===== src/rtl/pc_sequencer.sv =====
// Program-counter sequencer: sequential fetch plus branch / jr / j redirects, with a
// pending-redirect state while instruction memory is busy. Define JUMP_SIGN_EXT_EN for sign-extended jump targets.
module pc_sequencer #(
  parameter logic [31:0] RESET_PC = 32'h0000_0000,
  parameter int          CNT_W    = 16
) (
  input  logic             Clk,
  input  logic             Reset,
  input  logic             Stall,
  input  logic             ImemReady,
  input  logic             BranchTaken,
  input  logic [31:0]      BranchTarget,
  input  logic             JumpEn,
  input  logic [25:0]      JumpIndex,
  input  logic [31:0]      JumpPCPlus4,
  input  logic             JrEn,
  input  logic [31:0]      JrTarget,
  output logic [31:0]      PCResult,
  output logic             FetchValid,
  output logic             FlushIF,
  output logic             FlushID,
  output logic             MisalignErr,
  output logic [CNT_W-1:0] RedirectCount
);

  typedef enum logic {
    RUN  = 1'b0,
    PEND = 1'b1
  } state_t;

  state_t           state_q, state_d;
  logic [31:0]      pc_q, pc_d;
  logic [31:0]      pend_q, pend_d;
  logic [CNT_W-1:0] cnt_q, cnt_d;

  logic        br_acc, jr_acc, jmp_acc, redirect;
  logic [3:0]  jump_upper;
  logic [31:0] jump_target, raw_target, target;

`ifdef JUMP_SIGN_EXT_EN
  logic [31:0] unused_jump_pc;
  assign unused_jump_pc = JumpPCPlus4;
  assign jump_upper     = {4{JumpIndex[25]}};
`else
  logic [27:0] unused_jump_pc;
  assign unused_jump_pc = JumpPCPlus4[27:0];
  assign jump_upper     = JumpPCPlus4[31:28];
`endif

  // ID-stage requests only count when ID is not stalled; a stalled instruction re-presents.
  always_comb begin
    br_acc      = (state_q == RUN) && BranchTaken;
    jr_acc      = (state_q == RUN) && !BranchTaken && JrEn && !Stall;
    jmp_acc     = (state_q == RUN) && !BranchTaken && !JrEn && JumpEn && !Stall;
    redirect    = br_acc || jr_acc || jmp_acc;
    jump_target = {jump_upper, JumpIndex, 2'b00};
    if (br_acc) begin
      raw_target = BranchTarget;
    end else if (jr_acc) begin
      raw_target = JrTarget;
    end else begin
      raw_target = jump_target;
    end
    target = {raw_target[31:2], 2'b00};
  end

  always_comb begin
    state_d = state_q;
    pc_d    = pc_q;
    pend_d  = pend_q;
    cnt_d   = cnt_q;
    unique case (state_q)
      RUN: begin
        if (redirect) begin
          if (ImemReady) begin
            pc_d = target;
          end else begin
            pend_d  = target;
            state_d = PEND;
          end
        end else if (ImemReady && !Stall) begin
          pc_d = pc_q + 32'd4;
        end
      end
      PEND: begin
        if (ImemReady) begin
          pc_d    = pend_q;
          state_d = RUN;
        end
      end
      default: state_d = RUN;
    endcase
    if (redirect && (cnt_q != {CNT_W{1'b1}})) begin
      cnt_d = cnt_q + CNT_W'(1);
    end
  end

  always_ff @(posedge Clk or posedge Reset) begin
    if (Reset) begin
      state_q <= RUN;
      pc_q    <= RESET_PC;
      pend_q  <= 32'h0000_0000;
      cnt_q   <= '0;
    end else begin
      state_q <= state_d;
      pc_q    <= pc_d;
      pend_q  <= pend_d;
      cnt_q   <= cnt_d;
    end
  end

  // Strobes follow the inputs in the accepting cycle; suppressed while reset is held.
  assign PCResult      = pc_q;
  assign FetchValid    = (state_q == RUN);
  assign FlushIF       = redirect && !Reset;
  assign FlushID       = br_acc && !Reset;
  assign MisalignErr   = redirect && (raw_target[1:0] != 2'b00) && !Reset;
  assign RedirectCount = cnt_q;

endmodule


===== config.mk =====
export PLATFORM = ihp-sg13g2
export DESIGN_NAME = pc_sequencer
export DESIGN_NICKNAME = d
export VERILOG_FILES = /design/src/rtl/pc_sequencer.sv
export SDC_FILE = /design/constraint.sdc
export NUM_CORES = 1
export LEC_CHECK = 0
export BUFFER_PORTS_ARGS = -buffer_cell sg13g2_buf_2
export CAP_MARGIN = 40
export CORE_MARGIN = 20
export CORE_UTILIZATION = 35
export DETAILED_ROUTE_END_ITERATION = 7
export PLACE_DENSITY = 0.7
export SLEW_MARGIN = 10
export SYNTH_ARGS = -nofsm -noshare
export SYNTH_HDL_FRONTEND = slang
export SYNTH_SLANG_ARGS = --single-unit

===== constraint.sdc =====
create_clock -name Clk -period 1.8 [get_ports Clk]
set_input_delay 0.18 -clock Clk [delete_from_list [all_inputs] [get_ports Clk]]
set_output_delay 0.18 -clock Clk [all_outputs]
set_load 0.01 [all_outputs]

==> summary.md, run 1 <==
| Metric | Value |
|---|---|
| Status | complete, but fails checks |
| Violated checks | fanout limit |
| Clock Sinks | 77 |
| Fmax | 610 MHz |
| Sequential element share of the synthesized area | 42.2% |
| TritonCTS clock tree | done |
| Synth warn | 1 |
| Kind of cell adding the most delay to the critical path | simple AND/OR/NAND/NOR gates |
| I/O Buffers | 150 |
| Leak pwr | 908 nW |
| Total number of vias | 4,870 |
| Iteration-0 DRC Markers | 279 |
| CP most frequent cell | nand4_1 |
| Placed cell areas | 10,500 sq um |
| Filler instances | 1,492 |
| Root buffer cell | buf_8 |
| Post-layout util | 45.8% |
| CTS Buf Count | 17 |
| Core area | 24,700 sq um |
| Largest net degree at the start of global routing | 17 |
| First-pass iteration count of the detailed router | 4 |
| Post-CTS sizing | 0 |
| Place WS | 0.166 ns |
| Yosys reg bits | 77 |
| Slew @ Worst Pin | 0.341 ns |
| RSZ-0062 raised after global routing | no |
| Post-synth cell types | 31 |
| Final setup fails | 0 |
| H-tree Lvls | 4 |
| Inserted Diodes | 0 |
| CP max stage cell | nor4_2 |
| Final number of hold-violating endpoints | 0 |
| GR Util All Layers | 7.68% |
| Worst setup EP type | flip-flop |
| First-pass GRT wire length | 34,400 um |
| Clock Path Buffers | 2 |
| Startpoint Class | flip-flop |
| Worst endpoint required time | 1.96 ns |
| Area Overhead vs Synth | 26.4% |
| Dpl cells | 767 |
| HPWL Detailed | 18,800 um |
| Worst setup margin | 0.162 ns |
| Crit Path Category | reg -> reg |
| Cell area after layout | 11,300 sq um |
| WL/cell | 29.1 um |
| Worst-path clk slew | 0.03 ns |
| Period minus WS final | 1.64 ns |
| Die area | 39,900 sq um |
| Clk Latency, worst-skew pair | 0.30 ns |
| Syn Area/Cell | 15.2 sq um |
| Multi-input gate area | 4610 sq um |
| Arrival @ worst endpoint | 1.80 ns |
| Max-Cap Viols | 0 |
| Mapped Area | 8940 sq um |
| Max-fanout violation count | 1 |
| GRT Residual Overflow | 0 |
| Pins over their slew limit | 0 |
| Initial antenna violation count | 0 |
| DRC Markers | 0 |
| Num tapcells | 0 |
| Vias per cell | 6.19 |
| Vias in the first global route | 4,927 |
| Post-CTS Hold Fix Bufs | 0 |
| Bufs and invs on worst path | 0 |
| Num rows | 41 |
| Die Wd | 200 um |
| ANT nets after route | 0 |
| Storage element area | 3770 sq um |
| PwrDens | 523 nW/um^2 |
| Layout cell share with drive strength beyond 1 | 23.6% |
| Crit path max fanout | 8 |
| Setup TNS | 0 ns |
| Worst path max stage delay | 0.34 ns |
| Maximum vdd drop | 11.3 mV |
| Final period util | 91.0% |
| Starting Density | 36.2% |
| Setup Buffers After CTS | 0 |
| Final #Nets | 915 |
| Fin cells | 787 |
| Worst hold path class | in -> reg |
| Syn Inst Count | 587 |
| Die H | 200 um |
| Slew headroom | 86.4% |
| Final Wtd Congestion | 0.553 |
| I/O pins | 181 |
| DRT Wirelength | 22,900 um |
| CP cell instances | and4_1 -> nand4_1 -> nor4_2 -> nand4_1 -> and3_1 -> o21ai_1 |
| Clk_skew | 0.0134 ns |
## placed cells by master (no fill, tap or decap), types with 15 or more instances in the layout
cell	n
dfrbpq_1	77
nand3_1	16
buf_1	59
and2_1	15
inv_1	37
nand2b_1	18
buf_2	163
a22oi_1	35
o21ai_1	69
buf_16	16
nor2_1	38
nand2_1	53
a21oi_1	39
mux2_1	58
## Yosys cell counts
cell / n / area share [%]
nor3_2: 1 / 0.18
xor2_1: 2 / 0.32
buf_2: 7 / 0.71
a22oi_1: 35 / 4.2
nor4_1: 3 / 0.37
o21ai_1: 69 / 7.0
a221oi_1: 14 / 2.3
or2_1: 3 / 0.30
dfrbpq_1: 77 / 42
nand3b_1: 2 / 0.28
nor3_1: 12 / 1.2
nand3_1: 16 / 1.6
buf_1: 37 / 3.0
nor2b_1: 7 / 0.71
xnor2_1: 10 / 1.6
inv_1: 34 / 2.1
buf_8: 1 / 0.26
nand4_1: 11 / 1.3
nor4_2: 2 / 0.49
tielo: 1 / 0.081
nand2_1: 53 / 4.3
and2_1: 15 / 1.5
buf_4: 1 / 0.16
and4_1: 4 / 0.65
nand2b_1: 18 / 1.8
a21o_1: 8 / 1.1
nor2_1: 38 / 3.1
and3_1: 8 / 1.1
a21oi_1: 39 / 4.0
or3_1: 1 / 0.14
mux2_1: 58 / 12
## logic make-up (layout without fill, tap and decap cells)
kind of cell / count (synthesis) / after routing / share of synthesized area [%]
muxes: 58 / 58 / 11.8
buffers and inverters: 80 / 279 / 6.21
other: 1 / 2 / 0.0812
DFF: 77 / 77 / 42.2
xor gates and xnor gates: 12 / 12 / 1.95
and+or+nand+nor: 194 / 194 / 19.2
AOI/OAI and AO/OA: 165 / 165 / 18.6
## sequential cells by signal, indices dropped and copies added, names as in the netlist
signal	cells
PCResult	30
pend_q	30
RedirectCount	16
state_q	1
## report_power, final
group	switching (mW)	internal [mW]
Sequential	0.224	2.79
Combinational	0.523	0.483
Clock	0.556	1.33
Total	1.30	4.60
## final timing paths
kind | start | to | slack (ns) | depth (start not counted)
worst max-delay path | PCResult[15] | PCResult[28] | 0.16 | 6
worst min-delay path | ImemReady | state_q | 0.1 | 2
worst max register to register | PCResult[15] | PCResult[28] | 0.16 | 6
worst min register to register | pend_q[19] | pend_q[19] | 0.28 | 2
max in group asynchronous | Reset | RedirectCount[4] | 1.06 | 4
min in group asynchronous | Reset | RedirectCount[13] | 0.29 | 2
## per-layer routing
layer / vias up / GRT usage (%) / wire, um
Metal4: 0 / 0 / 510
Metal2: 2224 / 18.5 / 11800
Metal5: - / 0 / 0
Metal1: 2544 / - / -
Metal3: 102 / 12.8 / 10700
## metrics by stage
step,power [mW],hold WS [ns]
finish,5.91,0.0997
global route,6.15,0.112
CTS,5.94,0.0837
detailed placement,4.04,0.275
global placement,4.02,0.269
floorplan,3.56,0.260
## layout make-up
cell class                      instances  area share (%)
Multi-Input combinational cell        429            40.8
Sequential cell                        77            33.4
Timing Repair Buffer                  225            17.3
Clock buffer                           17            6.63
Inverter                               34            1.64
Clock inverter                          3           0.144
Tie cell                                2           0.128
Power figures use the tool's default switching activity.
==> run 2, diff against run 1 <==
--- a/config.mk
+++ b/config.mk
@@ -10,7 +10,7 @@
 export CORE_MARGIN = 20
 export CORE_UTILIZATION = 35
 export DETAILED_ROUTE_END_ITERATION = 7
-export PLACE_DENSITY = 0.7
+export PLACE_DENSITY = 0.66
 export SLEW_MARGIN = 10
 export SYNTH_ARGS = -nofsm -noshare
 export SYNTH_HDL_FRONTEND = slang
==> summary.md, run 2 (synthesis results as in run 1) <==
| Metric | Value |
|---|---|
| Leak pwr | 903 nW |
| Crit Path Category | reg -> reg |
| Worst-path clk slew | 0.03 ns |
| Bufs and invs on worst path | 1 |
| Num tapcells | 0 |
| Dpl cells | 766 |
| Max-fanout violation count | 1 |
| Core area | 24,700 sq um |
| RSZ-0062 raised after global routing | no |
| Most frequent cells in the layout | buf_2, dfrbpq_1, o21ai_1, mux2_1, buf_1 |
| CP cell instances | and4_1 -> nand4_1 -> nor4_2 -> buf_1 -> nand3_1 -> a21oi_1 -> a21o_1 |
| Pins over their slew limit | 0 |
| First-pass iteration count of the detailed router | 4 |
| Violated checks | fanout limit |
| WL/cell | 29.8 um |
| H-tree Lvls | 4 |
| Worst hold slack | 0.103 ns |
| Most common cell after layout, fill and taps aside | buf_2 |
| Vias per cell | 6.27 |
| Iteration-0 DRC Markers | 236 |
| Worst setup EP type | flip-flop |
| Final Wtd Congestion | 0.561 |
| Clk Latency, worst-skew pair | 0.30 ns |
| Clock Path Buffers | 2 |
| First-pass GRT wire length | 34,700 um |
| Clk_skew | 0.0183 ns |
| Maximum vdd drop | 21.7 mV |
| Initial antenna violation count | 0 |
| Kind of cell adding the most delay to the critical path | simple AND/OR/NAND/NOR gates |
| Final period util | 93.5% |
| Area Overhead vs Synth | 26.6% |
| Die Wd | 200 um |
| Max-Cap Viols | 0 |
| Final #Nets | 914 |
| CP max stage cell | nor4_2 |
| Die H | 200 um |
| DRT Wirelength | 23,400 um |
| Final number of hold-violating endpoints | 0 |
| Power Total | 5.92 mW |
| HPWL Detailed | 19,000 um |
| Arrival @ worst endpoint | 1.87 ns |
| Die area | 39,900 sq um |
| Starting Density | 36.2% |
| Clock Sinks | 77 |
| Inserted Diodes | 0 |
| DRC Markers | 0 |
| Fmax | 594 MHz |
| Final setup fails | 0 |
| ANT nets after route | 0 |
| Worst path max stage delay | 0.36 ns |
| I/O Buffers | 150 |
| Status | complete, but fails checks |
| Period minus WS final | 1.68 ns |
| PwrDens | 523 nW/um^2 |
| Startpoint Class | flip-flop |
| Largest net degree at the start of global routing | 17 |
| GRT Residual Overflow | 0 |
| Total number of vias | 4,932 |
| Post-CTS Hold Fix Bufs | 0 |
| Slew @ Worst Pin | 0.439 ns |
| Post-CTS sizing | 0 |
| Root buffer cell | buf_8 |
| Slew headroom | 82.5% |
| CTS Buf Count | 17 |
| Setup Buffers After CTS | 0 |
| GR Util All Layers | 7.72% |
| Num rows | 41 |
| TritonCTS clock tree | done |
| Crit path max fanout | 8 |
| I/O pins | 181 |
| Filler instances | 1,516 |
| Worst endpoint required time | 1.99 ns |
| Vias in the first global route | 5,005 |
| Worst hold path class | in -> reg |
| Fin cells | 786 |
| Setup TNS | 0 ns |
| Layout cell share with drive strength beyond 1 | 23.7% |
-- run 2: worst paths after layout --
| path | from | endpoint | slack [ns] | cells after the start |
|---|---|---|---|---|
| max | PCResult[14] | PCResult[31] | 0.12 | 7 |
| min in group asynchronous | Reset | PCResult[30] | 0.26 | 2 |
| max reg2reg | PCResult[14] | PCResult[31] | 0.12 | 7 |
| min reg2reg | pend_q[7] | pend_q[7] | 0.28 | 2 |
| min | ImemReady | state_q | 0.10 | 2 |
| max in group asynchronous | Reset | pend_q[12] | 1.00 | 4 |
-- run 2: per-layer routing --
metal	wire length, um	global-route usage [%]
Metal2	11900	18.9
Metal3	10600	12.7
Metal4	868	0
Metal5	11	0
-- run 2: area by class of cell --
type                       instances  area [sq um]  area share (%)
clock buffer                      17           749            6.62
clock inverter                     3          16.3           0.144
inverter                          34           185            1.63
multi-input combinational        429          4610            40.7
sequential                        77          3770            33.3
tie                                2          14.5           0.128
timing repair buffer             224          1980            17.5
-- run 2: worst reg2reg max path: stages (launching register included) --
cell and delay, ns:
dfrbpq_1 0.27, and4_1 0.22, nand4_1 0.27, nor4_2 0.36, buf_1 0.18, nand3_1 0.09, a21oi_1 0.10, a21o_1 0.09
-- run 2: report_power, final --
group,switching (mW),internal [mW]
clock network,0.567,1.33
registers,0.220,2.79
logic,0.521,0.485
-- run 2: stage by stage --
stage | setup slack, ns | instance area, sq um | utilization (%)
2_1_floorplan | 0.0743 | 8950 | -
3_3_place_gp | 0.105 | 10600 | 42.7
3_5_place_dp | 0.113 | 10600 | 42.7
4_1_cts | 0.132 | 11300 | 45.8
5_1_grt | 0.0170 | 11300 | 45.8
6_report | 0.117 | 11300 | 45.8
